## src/rtl/clk_div_prog.sv

```systemverilog
// Programmable clock divider with square, pulse and programmable-duty modes.
// Configuration is double-buffered and applied only on period wrap edges,
// so clk_out never shows a runt high or low phase.
module clk_div_prog #(
   parameter int unsigned CNT_W    = 17,
   parameter int unsigned DEF_DIV  = 100000,
   parameter int unsigned DEF_MODE = 0
) (
   input  logic             clk_in,
   input  logic             rst,
   input  logic             en,
   input  logic             cfg_valid,
   output logic             cfg_ready,
   input  logic [CNT_W-1:0] cfg_div,
   input  logic [CNT_W-1:0] cfg_duty,
   input  logic [1:0]       cfg_mode,
   output logic             clk_out,
   output logic             tick,
   output logic             cfg_err
);

   typedef enum logic [1:0] {
      MODE_SQUARE  = 2'd0,
      MODE_PULSE   = 2'd1,
      MODE_DUTY    = 2'd2,
      MODE_ILLEGAL = 2'd3
   } mode_t;

   localparam logic [CNT_W-1:0] DEF_N = CNT_W'(DEF_DIV);
   localparam logic [CNT_W-1:0] DEF_H = DEF_N - (DEF_N >> 1);
   localparam mode_t            DEF_M = mode_t'(2'(DEF_MODE));

   logic [CNT_W-1:0] r_cnt;
   logic [CNT_W-1:0] r_n_act;
   logic [CNT_W-1:0] r_h_act;
   mode_t            r_mode_act;
   logic [CNT_W-1:0] r_n_pend;
   logic [CNT_W-1:0] r_h_pend;
   mode_t            r_mode_pend;
   logic             r_pending;
   logic             r_clk_out;
   logic             r_tick;
   logic             r_cfg_err;

   logic             w_accept;
   logic             w_illegal;
   logic             w_wrap;
   logic             w_apply;
   logic [CNT_W-1:0] w_h_cfg;
   logic [CNT_W-1:0] w_n_nxt;
   logic [CNT_W-1:0] w_h_nxt;
   mode_t            w_mode_nxt;
   logic [CNT_W-1:0] w_cnt_nxt;
   logic             w_tick_nxt;
   logic             w_clk_nxt;

   // Handshake decode, wrap detection and next-period values
   always_comb begin
      w_accept   = cfg_valid && !r_pending;
      w_illegal  = (cfg_div < CNT_W'(2)) || (cfg_mode == MODE_ILLEGAL);
      w_h_cfg    = (cfg_mode == MODE_SQUARE) ? (cfg_div - (cfg_div >> 1)) : cfg_duty;
      w_wrap     = (r_cnt == (r_n_act - CNT_W'(1)));
      w_apply    = en && w_wrap && r_pending;
      w_n_nxt    = w_apply ? r_n_pend    : r_n_act;
      w_h_nxt    = w_apply ? r_h_pend    : r_h_act;
      w_mode_nxt = w_apply ? r_mode_pend : r_mode_act;

      // Disabled: park one cycle before wrap so re-enable starts a fresh period
      if (!en) begin
         w_cnt_nxt = r_n_act - CNT_W'(1);
      end else if (w_wrap) begin
         w_cnt_nxt = '0;
      end else begin
         w_cnt_nxt = r_cnt + CNT_W'(1);
      end

      w_tick_nxt = en && (w_cnt_nxt == '0);

      w_clk_nxt = 1'b0;
      if (en) begin
         case (w_mode_nxt)
            MODE_PULSE: w_clk_nxt = w_tick_nxt;
            default:    w_clk_nxt = (w_cnt_nxt < w_h_nxt);
         endcase
      end
   end

   // State, configuration buffers and registered outputs
   always_ff @(posedge clk_in) begin
      if (rst) begin
         r_cnt       <= DEF_N - CNT_W'(1);
         r_n_act     <= DEF_N;
         r_h_act     <= DEF_H;
         r_mode_act  <= DEF_M;
         r_n_pend    <= DEF_N;
         r_h_pend    <= DEF_H;
         r_mode_pend <= DEF_M;
         r_pending   <= 1'b0;
         r_clk_out   <= 1'b0;
         r_tick      <= 1'b0;
         r_cfg_err   <= 1'b0;
      end else begin
         r_cnt      <= w_cnt_nxt;
         r_n_act    <= w_n_nxt;
         r_h_act    <= w_h_nxt;
         r_mode_act <= w_mode_nxt;
         r_clk_out  <= w_clk_nxt;
         r_tick     <= w_tick_nxt;
         r_cfg_err  <= w_accept && w_illegal;
         // Apply and accept are exclusive: accept needs pending low, apply needs it high
         if (w_apply) begin
            r_pending <= 1'b0;
         end else if (w_accept && !w_illegal) begin
            r_pending   <= 1'b1;
            r_n_pend    <= cfg_div;
            r_h_pend    <= w_h_cfg;
            r_mode_pend <= mode_t'(cfg_mode);
         end
      end
   end

   assign cfg_ready = !r_pending;
   assign clk_out   = r_clk_out;
   assign tick      = r_tick;
   assign cfg_err   = r_cfg_err;

endmodule

```

## config.mk

```make
export PLATFORM = asap7
export DESIGN_NAME = clk_div_prog
export DESIGN_NICKNAME = d
export VERILOG_FILES = /design/src/rtl/clk_div_prog.sv
export SDC_FILE = /design/constraint.sdc
export NUM_CORES = 1
export LEC_CHECK = 0
export ABC_AREA = 1
export CORE_ASPECT_RATIO = 0.8
export CORE_MARGIN = 0.5
export CORE_UTILIZATION = 69
export CORNER = WC
export CTS_CLUSTER_SIZE = 30
export DETAILED_ROUTE_END_ITERATION = 8
export DONT_BUFFER_PORTS = 1
export PLACE_DENSITY = 0.95
export SETUP_SLACK_MARGIN = 10.0
export SYNTH_ARGS = -nofsm -noshare
export SYNTH_HDL_FRONTEND = slang
export SYNTH_SLANG_ARGS = --single-unit
```

## constraint.sdc

```tcl
# times in ps, capacitances in fF
create_clock -name clk_in -period 1165 [get_ports clk_in]
set_input_delay 58.25 -clock clk_in [delete_from_list [all_inputs] [get_ports clk_in]]
set_output_delay 58.25 -clock clk_in [all_outputs]
set_load 1 [all_outputs]
```

# Yosys cells after proc, flatten, opt, wreduce, memory -nomap -nowiden
# Index checks and enable logic that the tools add are counted.
[totals] ff_bits=93 latchBits=0 ram_bits=0 romBits=0 in_bits=40 out_inout_bits=4 elab_cells=41 mem_count=0
[classes] add_sub_neg=3 multipliers=0 div=0 order_cmp=2 n_eq_ne=3 shifts=0 mux=6 bitwise=2 n_reduce_logical=14
[ops] op="$mux W17" n=4
[ops] op="$add A17 B1 Y17 const B" n=1
[ops] op="$eq A17 B17 Y1" n=1
[ops] op="$logic_not A17 Y1" n=1
[ops] op="$lt A17 B17 Y1" n=1
[ops] op="$lt A17 B2 Y1 const B" n=1
[ops] op="$sub A17 B1 Y17 const B" n=1
[ops] op="$sub A17 B16 Y17" n=1
[ops] op="$logic_and A1 B1 Y1" n=6
[ops] op="$reduce_or A2 Y1" n=2
[ops] op="$eq A2 B1 Y1 const B" n=1
[ops] op="$eq A2 B2 Y1 const B" n=1
[ops] op="$logic_not A1 Y1" n=2
[ops] op="$logic_not A2 Y1" n=1
[ops] op="$mux W2" n=1
[ops] op="$not A1 Y1" n=2
[ops] op="$reduce_and A2 Y1" n=1
[ops] op="$logic_or A1 B1 Y1" n=1
[ops] op="$mux W1" n=1

# Longest topological paths before layout
# Gate-level depths: netlist (run 1).
[depth] depth_word=7 depth_mapped=24 depth_no_buf=22

# Worst setup path before layout (run 1)
# No wires, ideal clock.
[synth_timing] path_kind="reg2reg" start="register r_n_act[0]" end="register r_clk_out, in the netlist clk_out" setup_ps=30.0 arrival_ps=797.3 required_ps=1135.0 slack_ps=337.7 path_stages_with_launch=22 path_buffers=2 synth_period_minus_slack_ps=827.3 path_cell_list="DFFHQNx1 BUFx12f NAND2x2 NOR2x2 NAND2x2 NOR2x2 NAND2x2 OAI21x1 NAND2x2 NAND2x2 NAND2x2 NOR2x2 NAND2x2 BUFx6f NAND2x1 NAND2x2 XOR2x2 NAND3x1 NOR2x1 NAND2x1 NAND3x1 AOI21x1"
[synth_via] elab_chain_len=7 word_cells_on_any_way=13 classes_between="add/sub: 1; order compare: 1; eq/ne: 2; mux: 5; reduce/logical: 4"
[synth_rtl] item="start, declared" line_no="34" text="logic [CNT_W-1:0] r_n_act;"
[synth_rtl] item="start signal, assigned" line_no="104" text="r_n_act <= w_n_nxt;"
[synth_rtl] item="$sub A17 B1 Y17 *" line_no="62, 70"
[synth_rtl] item="$eq A17 B17 Y1" line_no="62" text="w_wrap = (r_cnt == (r_n_act - CNT_W'(1)));"
[synth_rtl] item="$logic_and A1 B1 Y1 or $mux W17 (tied branches)" line_no="63, 71"
[synth_rtl] item="$logic_and A1 B1 Y1 or $mux W17 (tied branches)" line_no="63, 69"
[synth_rtl] item="$mux W17 (tied with other cells)" line_no="65" text="w_h_nxt = w_apply ? r_h_pend : r_h_act;"
[synth_rtl] item="$lt A17 B17 Y1 (tied with other cells)" line_no="83" text="default: w_clk_nxt = (w_cnt_nxt < w_h_nxt);"
[synth_rtl] item="$mux W1 *" line_no="81" text="case (w_mode_nxt)"
[synth_rtl] item="end signal, assigned" line_no="107" text="r_clk_out <= w_clk_nxt;"
[synth_rtl] item="end, declared" line_no="41" text="logic r_clk_out;"
# Every way passes the cells marked *; elsewhere a longest branch is shown, timed or not.
# A chain may end at the register's enable or synchronous reset.

# Worst setup path in the final report (run 1)
[layout_timing] start="register r_n_act[1]" end="register r_clk_out, in the netlist clk_out"
# Same word-level chain as after synthesis.

==> flow_metrics.env, run 1 <==
export IMPL_hold_viol=0
export IMPL_htree_num_levels=3
export IMPL_via_count=7366
export IMPL_yosysTopAreaCell="DFFHQNx1"
export IMPL_synth_nets=915
export IMPL_synthFlopType="DFFHQNx1"
export IMPL_synth_top_area_share_pct=26.44
export IMPL_p_per_area_nw_per_um2=2046
export IMPL_grt_max_degree=45
export IMPL_required_ps=1241
export IMPL_synth_seq_area_share_pct=26.44
export IMPL_synthArstFlopShare_pct=0
export IMPL_highest_layer="M5"
export IMPL_die_w_um=14.63
export IMPL_cp_top_family="simple AND/OR/NAND/NOR gates"
export IMPL_finalWeightedCongestion=0.6004
export IMPL_fin_crit_ps=1047
export IMPL_grt_pass1_wl_um=3193
export IMPL_cts_sinks=93
export IMPL_worstSetupPathType="reg -> reg"
export IMPL_timing_final_crit_share_pct=89.90
export IMPL_nNetsFinal=932
export IMPL_synth_area_leaders="DFFHQNx1, NAND2x1, OAI21x1, NOR2x1, AOI21x1"
export IMPL_maxSlewViolCount=0
export IMPL_viasPerCell=7.539
export IMPL_path_max_fanout=19
export IMPL_dr_pass1_iters=4
export IMPL_whs_endpoint="r_cnt[0]$_SDFF_PP1_"
export IMPL_dp_cells=914
export IMPL_m3_length_um=980
export IMPL_final_cells=977
export IMPL_cts_buffer_depth=2
export IMPL_start_kind="flip-flop"
export IMPL_area_growth_pct=4.905
export IMPL_setup_violations=0
export IMPL_crit_chain="NAND2x2, NOR2x2, NAND3x1, NOR3x1, NAND2x1, NAND2x2, NAND2x2, NAND2x2, NOR2x2, NAND2x2, NAND2x1, OAI21x1, XOR2x2, NOR2x1, NAND2x1, NOR2x1, NAND2x1, NAND3x1, AOI21x1"
export IMPL_avgRoutedWirePerCell_um=2.090
export IMPL_r2r_start="r_n_act[1]$_SDFFE_PP0P_"
export IMPL_m2_length_um=765
export IMPL_die_area_um2=174.2
export IMPL_synth_seq_cells=93
export IMPL_whs_ps=5.094
export IMPL_cts_root_buf="BUFx4"
export IMPL_rows=40
export IMPL_slowest_delay_ps=132
export IMPL_grt_overflow=0
export IMPL_slowest_stage="DFFHQNx1"
export IMPL_relSlewSlack_pct=25.26
export IMPL_reg2reg_slack_ps=118
export IMPL_drv_cap=0
export IMPL_critPathArrivalTime_ps=1123
export IMPL_cts_buffers=9
export IMPL_worstRegToRegCells=19
export IMPL_die_h_um=11.90
export IMPL_wirelength_um=2042
export IMPL_cts_setup_buffers=0
export IMPL_rsz0062_at_grt="false"
export IMPL_dpl_hpwl_um=1530
export IMPL_ir_drop_mv=0.7743
export IMPL_syn_cell_area_um2=102.6
export IMPL_fillCellCount=674
export IMPL_p_leak_uw=1.309
export IMPL_coreArea_um2=146.4
export IMPL_ant_nets=0
export IMPL_fin_worst_skew_ps=6.674
export IMPL_grt_usage_pct=14.71
export IMPL_critPathBufInv=0
export IMPL_ys_warn_count=1
export IMPL_tightest_slew_ps=239.2
export IMPL_cp_end_kind="flip-flop"
export IMPL_cts_tree="built"
export IMPL_hold_start="en"
export IMPL_antenna_cells=0
export IMPL_setup_tns_ps=0
export IMPL_synthMostInstantiatedCell="INVx1"
export IMPL_drt_iter0_markers=158
export IMPL_synthDistinctLibCells=36
export IMPL_clock_latency_ps=98
export IMPL_post_route_drc_count=0
export IMPL_regToRegEndpoint="clk_out$_SDFF_PP0_"
export IMPL_clkSlewWorstSetupHoldPaths_ps=43
export IMPL_min_path_cells=3
export IMPL_initial_utilization_pct=70.06
export IMPL_grt_pass1_vias=6424
export IMPL_drive_above_1_share_pct=24.86
export IMPL_dr_wl_m4_um=259
export IMPL_numPortBuffers=0
export IMPL_syn_inst=875
export IMPL_synth_top_cells_by_count="INVx1, NAND2x1, DFFHQNx1, NOR2x1, OAI21x1"
export IMPL_hold_path_class="in -> reg"
export IMPL_syn_area_per_cell_um2=0.1172
export IMPL_path_common_cell="NAND2x2"
export IMPL_io_pins=44
export IMPL_outcome="finished clean"
export IMPL_fmax_mhz=954.8
flip-flops by register name (all words and copies together), names as in the netlist:
| signal | flops |
|---|---|
| r_n_act | 17 |
| r_n_pend | 17 |
| cfg_err | 1 |
| r_cnt | 17 |
| r_mode_act | 2 |
| r_h_act | 17 |
| tick | 1 |
| clk_out | 1 |
| r_pending | 1 |
| r_h_pend | 17 |
| r_mode_pend | 2 |
stage by stage:
| stage | setup slack (ps) | total power [µW] | util (%) | cell area (µm²) |
|---|---|---|---|---|
| CTS | 132.1 | 219.4 | 73.40 | 107.4 |
| finish | 117.7 | 220.1 | 73.50 | 107.6 |
| global placement | 159.8 | 157.6 | 69.18 | 101.3 |
| global route | 90.94 | 225.6 | 73.50 | 107.6 |
| detailed placement | 138.8 | 158.7 | 69.18 | 101.3 |
| floorplan | 337.7 | 155.3 | - | 102.6 |
routing by layer:
metal / vias up / track usage, %
M7: - / 0
M3: 528 / 28.94
M2: 3916 / 35.85
M4: 45 / 4.112
M5: 0 / 2.812
M6: 0 / 0
M1: 2877 / -
tightest hold or removal path, delay by kind of cell:
family           cells  cell delay (ps)
AND/OR/NAND/NOR      2               49
AO/OA/AOI/OAI        1               20
layout make-up:
cell class / count / area [µm²] / area share, %
Tap cell: 80 / 2.333 / 2.168
Clock inverter: 1 / 0.3208 / 0.2981
Sequential cell: 93 / 27.12 / 25.21
Inverter: 114 / 5.147 / 4.784
Multi-Input combinational cell: 624 / 66.46 / 61.77
Clock buffer: 15 / 2.493 / 2.317
Timing Repair Buffer: 50 / 3.718 / 3.456
layout by cell type (no fill, tap or decap):
| master | n |
|---|---|
| NAND3x1 | 28 |
| NOR2x1 | 93 |
| AOI22x1 | 2 |
| NOR2x2 | 10 |
| NAND2x2 | 18 |
| OA211x2 | 7 |
| DFFHQNx1 | 93 |
| XNOR2x2 | 8 |
| NOR3x1 | 6 |
| INVx2 | 4 |
| CKINVDCx5p33 | 1 |
| AO22x1 | 1 |
| AOI221x1 | 2 |
| OR2x2 | 8 |
| NAND2x1 | 105 |
| AND4x1 | 2 |
| AO21x1 | 57 |
| AO32x1 | 1 |
| OR3x1 | 18 |
| NAND3x2 | 1 |
| OAI21x1 | 71 |
| INVx1 | 109 |
| BUFx4f | 1 |
| BUFx24 | 3 |
| INVx8 | 1 |
| BUFx4 | 9 |
| OR4x1 | 6 |
| AOI21x1 | 48 |
| XOR2x1 | 2 |
| AO221x1 | 7 |
| OR5x1 | 4 |
| BUFx2 | 51 |
| AND3x1 | 19 |
| BUFx6f | 1 |
| AND2x2 | 31 |
| OA21x2 | 51 |
| XOR2x2 | 18 |
repair_timing:
action,4_1_cts,5_1_grt
endpoints found under the setup margin,0,0
hold buffers,45,2
endpoints found under the hold margin,60,2
kinds of logic after synthesis:
logic type / Yosys count / synth area share (%)
AND/OR/NAND/NOR: 349 / 34.21
AO/OA/AOI/OAI: 247 / 26.19
buffers and inverters: 158 / 8.757
flip-flops: 93 / 26.44
XOR/XNOR: 28 / 4.407
how the worst max path moves through the flow:
stage / from / end / cells after the start / slack, ps
finish: r_n_act[1]$_SDFFE_PP0P_ / clk_out$_SDFF_PP0_ / 19 / 118
detailed placement: r_n_act[1]$_SDFFE_PP0P_ / clk_out$_SDFF_PP0_ / 19 / 139
global route: r_n_act[1]$_SDFFE_PP0P_ / clk_out$_SDFF_PP0_ / 19 / 91
CTS: r_n_act[1]$_SDFFE_PP0P_ / clk_out$_SDFF_PP0_ / 19 / 132
floorplan: r_n_act[0]$_SDFFE_PP0P_ / clk_out$_SDFF_PP0_ / 21 / 338
global placement: r_n_act[1]$_SDFFE_PP0P_ / clk_out$_SDFF_PP0_ / 19 / 160
report_power, final:
part	internal, µW	total, µW	leakage (µW)	switching, µW
Combinational	28.9	73.9	0.990	44.0
Clock	34.1	60.2	0.0502	26.1
Sequential	81.1	86.0	0.269	4.64
Total	144	220	1.31	74.7
Power figures use the tool's default switching activity.
==> run 2: changes to the inputs <==
==> constraint.sdc (replaced) <==
# times in ps, capacitances in fF
create_clock -name clk_in -period 1165 [get_ports clk_in]
set_input_delay 233 -clock clk_in [delete_from_list [all_inputs] [get_ports clk_in]]
set_output_delay 233 -clock clk_in [all_outputs]
set_load 1 [all_outputs]
==> flow_metrics.env, run 2 (synthesis gave the netlist of run 1 again) <==
export IMPL_outcome="finished clean"
export IMPL_coreArea_um2=146.4
export IMPL_initial_utilization_pct=70.06
export IMPL_m2_length_um=715
export IMPL_ir_drop_mv=0.7943
export IMPL_start_kind="flip-flop"
export IMPL_cts_sinks=93
export IMPL_post_dp_cell_area_um2=101.5
export IMPL_dr_pass1_iters=6
export IMPL_slowest_delay_ps=144
export IMPL_die_area_um2=174.2
export IMPL_crit_chain="NAND2x2, NOR2x2, NAND3x1, NOR2x1, OAI21x1, NAND2x1, NOR2x1, NAND2x1, NOR2x2, NAND2x2, NAND2x1, OAI21x1, XOR2x2, NOR2x1, NAND2x1, NOR2x1, NAND2x1, NAND3x1, AOI21x1"
export IMPL_cp_end_kind="flip-flop"
export IMPL_numPortBuffers=0
export IMPL_m3_length_um=947
export IMPL_power_switching_uw=75.50
export IMPL_required_ps=1241
export IMPL_fillCellCount=718
export IMPL_hold_path_class="reg -> reg"
export IMPL_htree_num_levels=3
export IMPL_cts_tree="built"
export IMPL_maxSlewViolCount=0
export IMPL_drv_cap=0
export IMPL_layout_common_cells="INVx1, NAND2x1, NOR2x1, DFFHQNx1, OAI21x1"
export IMPL_final_common_cell="INVx1"
export IMPL_io_pins=44
export IMPL_finalWeightedCongestion=0.5937
export IMPL_grt_max_degree=46
export IMPL_setup_violations=0
export IMPL_worstSetupPathType="reg -> reg"
export IMPL_nNetsFinal=888
export IMPL_clock_latency_ps=101
export IMPL_p_int_uw=131.2
export IMPL_rsz0062_at_grt="false"
export IMPL_fin_worst_skew_ps=8.793
export IMPL_multi_input_area_um2=66.46
export IMPL_rows=40
export IMPL_cts_buffer_depth=2
export IMPL_antenna_cells=0
export IMPL_tightest_slew_ps=238.3
export IMPL_path_common_cell="NAND2x1"
export IMPL_stdcell_area_um2=104.0
export IMPL_relSlewSlack_pct=25.54
export IMPL_p_leak_uw=1.244
export IMPL_wirelength_um=1969
export IMPL_area_growth_pct=1.435
export IMPL_grt_overflow=0
export IMPL_ctsHoldBuffers=0
export IMPL_setup_tns_ps=0
export IMPL_viasPerCell=7.602
export IMPL_final_seq_area_um2=27.12
export IMPL_cts_buffers=9
export IMPL_dr_wl_m4_um=285
export IMPL_clkPwrFrac_pct=24.8
export IMPL_fmax_mhz=948.0
export IMPL_power_frac_seq_pct=41.4
export IMPL_ant_nets=0
export IMPL_dpl_hpwl_um=1546
export IMPL_slowest_stage="DFFHQNx1"
export IMPL_cts_root_buf="BUFx4"
export IMPL_postCtsResizedCells=0
export IMPL_die_h_um=11.90
export IMPL_p_per_area_nw_per_um2=1999
export IMPL_hold_viol=0
export IMPL_post_route_drc_count=0
export IMPL_path_max_fanout=16
export IMPL_die_w_um=14.63
export IMPL_drive_above_1_share_pct=20.98
export IMPL_fin_crit_ps=1055
export IMPL_clkSlewWorstSetupHoldPaths_ps=49
export IMPL_p_comb_share_pct=33.8
export IMPL_cts_setup_buffers=0
export IMPL_grt_usage_pct=14.54
export IMPL_avgRoutedWirePerCell_um=2.110
export IMPL_via_count=7093
export IMPL_timing_final_crit_share_pct=90.55
export IMPL_grt_pass1_wl_um=3172
export IMPL_switching_share_pct=36.31
export IMPL_grt_pass1_vias=6361
export IMPL_drt_iter0_markers=154
export IMPL_critPathArrivalTime_ps=1131
run 2: layout make-up:
class	instances	share of cell area, %
clock inverters	5	0.9390
well taps	80	2.242
repair buffers	6	0.4205
inverters	114	4.947
clock buffers	11	1.500
multi-input cells	624	63.88
flip-flops and latches	93	26.07
run 2: final timing paths:
path,from,endpoint,slack (ps),cells after the start
max,r_n_act[0]$_SDFFE_PP0P_,clk_out$_SDFF_PP0_,110,19
min,r_n_pend[11]$_SDFFE_PP0P_,r_n_pend[11]$_SDFFE_PP0P_,79,1
max reg2reg,r_n_act[0]$_SDFFE_PP0P_,clk_out$_SDFF_PP0_,110,19
min reg2reg,r_n_pend[11]$_SDFFE_PP0P_,r_n_pend[11]$_SDFFE_PP0P_,79,1
run 2: power by group through the flow:
stage / Sequential (µW) / Combinational, µW / Clock [µW]
after global placement: 89.0 / 68.8 / 0
after CTS: 86.0 / 70.2 / 51.5
after global routing: 86.3 / 73.8 / 53.6
after floorplan: 87.6 / 67.6 / 0
after detailed placement: 89.2 / 69.9 / 0
final: 86.0 / 70.4 / 51.6
run 2: stage by stage:
step,total power (µW),std cells,worst slack (ps),utilization [%],hold slack (ps)
after floorplan,155.3,875,337.7,-,74.10
after global placement,157.9,917,160.1,69.33,79.02
after detailed placement,159.0,917,128.9,69.33,79.92
after CTS,207.7,933,120.2,71.07,79.73
after global routing,213.7,933,80.21,71.07,83.42
final,207.9,933,110.1,71.07,78.92
run 2: critical path: cells and delay by family (launching register included):
family / cells / cell delay (ps)
AO/OA/AOI/OAI: 3 / 97
XOR/XNOR: 1 / 62
flip-flops: 1 / 144
AND/OR/NAND/NOR: 15 / 713
run 2: metal layers:
metal | part of all wire (%) | global-route usage, % | up-vias
M1 | - | - | 2790
M2 | 36 | 34.97 | 3791
M6 | 0 | 0 | 0
M5 | 1.1 | 2.103 | 0
M7 | 0 | 0 | -
M3 | 48 | 28.62 | 485
M4 | 14 | 5.123 | 27
==> run 3: changes to the inputs <==
--- a/config.mk
+++ b/config.mk
@@ -13,6 +13,7 @@
 export CTS_CLUSTER_SIZE = 30
 export DETAILED_ROUTE_END_ITERATION = 8
 export DONT_BUFFER_PORTS = 1
+export MAX_ROUTING_LAYER = M5
 export PLACE_DENSITY = 0.95
 export SETUP_SLACK_MARGIN = 10.0
 export SYNTH_ARGS = -nofsm -noshare
==> flow_metrics.env, run 3 (synthesis gave the netlist of run 1 again) <==
export IMPL_setup_violations=0
export IMPL_finalPower_uw=206.8
export IMPL_fin_util_pct=70.89
export IMPL_worstRegToRegCells=19
export IMPL_worstSetupPathType="reg -> reg"
export IMPL_antenna_cells=0
export IMPL_relSlewSlack_pct=24.56
export IMPL_finalWeightedCongestion=0.6696
export IMPL_grt_max_degree=46
export IMPL_cts_buffers=9
export IMPL_initial_utilization_pct=70.06
export IMPL_ir_drop_mv=0.6836
export IMPL_avgRoutedWirePerCell_um=2.087
export IMPL_required_ps=1241
export IMPL_cts_tree="built"
export IMPL_io_pins=44
export IMPL_fin_crit_ps=1052
export IMPL_regToRegEndpoint="clk_out$_SDFF_PP0_"
export IMPL_final_common_cell="INVx1"
export IMPL_ctsHoldBuffers=0
export IMPL_numPortBuffers=0
export IMPL_clkSlewWorstSetupHoldPaths_ps=43
export IMPL_viasPerCell=7.623
export IMPL_pre_cts_ws_ps=137.2
export IMPL_hold_viol=0
export IMPL_die_h_um=11.90
export IMPL_cts_setup_buffers=0
export IMPL_via_count=7112
export IMPL_tightest_slew_ps=241.4
export IMPL_drive_above_1_share_pct=20.98
export IMPL_coreArea_um2=146.4
export IMPL_ant_nets=0
export IMPL_timing_final_crit_share_pct=90.29
export IMPL_cts_root_buf="BUFx4"
export IMPL_path_common_cell="NAND2x1"
export IMPL_p_per_area_nw_per_um2=1993
export IMPL_area_growth_pct=1.180
export IMPL_cts_sinks=93
export IMPL_wirelength_um=1947
export IMPL_slowest_delay_ps=145
export IMPL_maxSlewViolCount=0
export IMPL_die_w_um=14.63
export IMPL_postCtsResizedCells=0
export IMPL_hold_path_class="reg -> reg"
export IMPL_grt_usage_pct=18.92
export IMPL_grt_overflow=0
export IMPL_p_leak_uw=1.243
export IMPL_drv_cap=0
export IMPL_grt_pass1_wl_um=3161
export IMPL_cp_end_kind="flip-flop"
export IMPL_clock_latency_ps=100
export IMPL_post_route_drc_count=0
export IMPL_slowest_stage="DFFHQNx1"
export IMPL_nNetsFinal=888
export IMPL_grt_pass1_vias=6328
export IMPL_dpl_hpwl_um=1533
export IMPL_dr_pass1_iters=3
export IMPL_outcome="finished clean"
export IMPL_drt_iter0_markers=144
export IMPL_fin_worst_skew_ps=7.719
export IMPL_cp_endpoint="clk_out$_SDFF_PP0_"
export IMPL_setup_tns_ps=0
export IMPL_rsz0062_at_grt="false"
export IMPL_worst_slack_ps=113.1
export IMPL_worstSetupStartpoint="r_n_act[0]$_SDFFE_PP0P_"
export IMPL_reg2reg_slack_ps=113
export IMPL_rows=40
export IMPL_layout_common_cells="INVx1, NAND2x1, NOR2x1, DFFHQNx1, OAI21x1"
export IMPL_critPathArrivalTime_ps=1127
export IMPL_htree_num_levels=3
export IMPL_path_max_fanout=16
export IMPL_start_kind="flip-flop"
export IMPL_crit_chain="NAND2x2, NOR2x2, NAND3x1, NOR2x1, OAI21x1, NAND2x1, NOR2x1, NAND2x1, NOR2x2, NAND2x2, NAND2x1, OAI21x1, XOR2x2, NOR2x1, NAND2x1, NOR2x1, NAND2x1, NAND3x1, AOI21x1"
export IMPL_fmax_mhz=950.7
export IMPL_cts_buffer_depth=2
export IMPL_die_area_um2=174.2
export IMPL_r2r_start="r_n_act[0]$_SDFFE_PP0P_"
[run 3: changes by cell type in the layout (fill, tap and decap cells not counted), sizes merged]
cell     delta
CKINVDC     -1
INV         -2
BUF         +3
[run 3: how the worst min path moves through the flow]
stage                                      to                       from  slack [ps]  depth (start not counted)
finish              r_n_pend[11]$_SDFFE_PP0P_  r_n_pend[11]$_SDFFE_PP0P_          81                          1
global route        r_n_pend[11]$_SDFFE_PP0P_  r_n_pend[11]$_SDFFE_PP0P_          83                          1
CTS                 r_n_pend[11]$_SDFFE_PP0P_  r_n_pend[11]$_SDFFE_PP0P_          82                          1
detailed placement  r_n_pend[11]$_SDFFE_PP0P_  r_n_pend[11]$_SDFFE_PP0P_          82                          1
global placement    r_n_pend[11]$_SDFFE_PP0P_  r_n_pend[11]$_SDFFE_PP0P_          79                          1
floorplan           r_n_pend[11]$_SDFFE_PP0P_  r_n_pend[11]$_SDFFE_PP0P_          74                          1
[run 3: through the flow]
stage | hold slack (ps) | area [µm²] | cells
after floorplan | 74.10 | 102.6 | 875
after global placement | 79.26 | 101.5 | 917
after detailed placement | 81.66 | 101.5 | 917
after CTS | 81.52 | 103.8 | 933
after global routing | 83.10 | 103.8 | 933
final | 80.76 | 103.8 | 933
[run 3: final cells by class]
type | count | area [µm²]
sequential | 93 | 27.12
clock buffer | 14 | 1.823
tap | 80 | 2.333
fill | 756 | 42.62
clock inverter | 2 | 0.4520
inverter | 114 | 5.147
timing repair buffer | 6 | 0.4374
multi-input combinational | 624 | 66.46
[run 3: worst max-delay path, delay by kind of cell, from the launching register on]
kind | cells | cell delay, ps
AOI/OAI and AO/OA | 3 | 97
and+or+nand+nor | 15 | 708
xor gates and xnor gates | 1 | 62
DFF | 1 | 145
[run 3: routing by layer]
layer  up-vias  global-route usage, %  share of wire, %  wire length, µm
M2        3803                  34.59                37              727
M7           -                      -                 0                0
M1        2789                      -                 -                -
M6           0                      -                 0                0
M3         490                  28.40                47              924
M4          30                  5.376                14              268
M5           0                  2.568               1.4               27
[run 3: power by group]
group / switching [µW] / internal, µW
Sequential: 4.73 / 81.1
Combinational: 42.1 / 27.1
Clock: 26.5 / 24.1
Total: 73.3 / 132
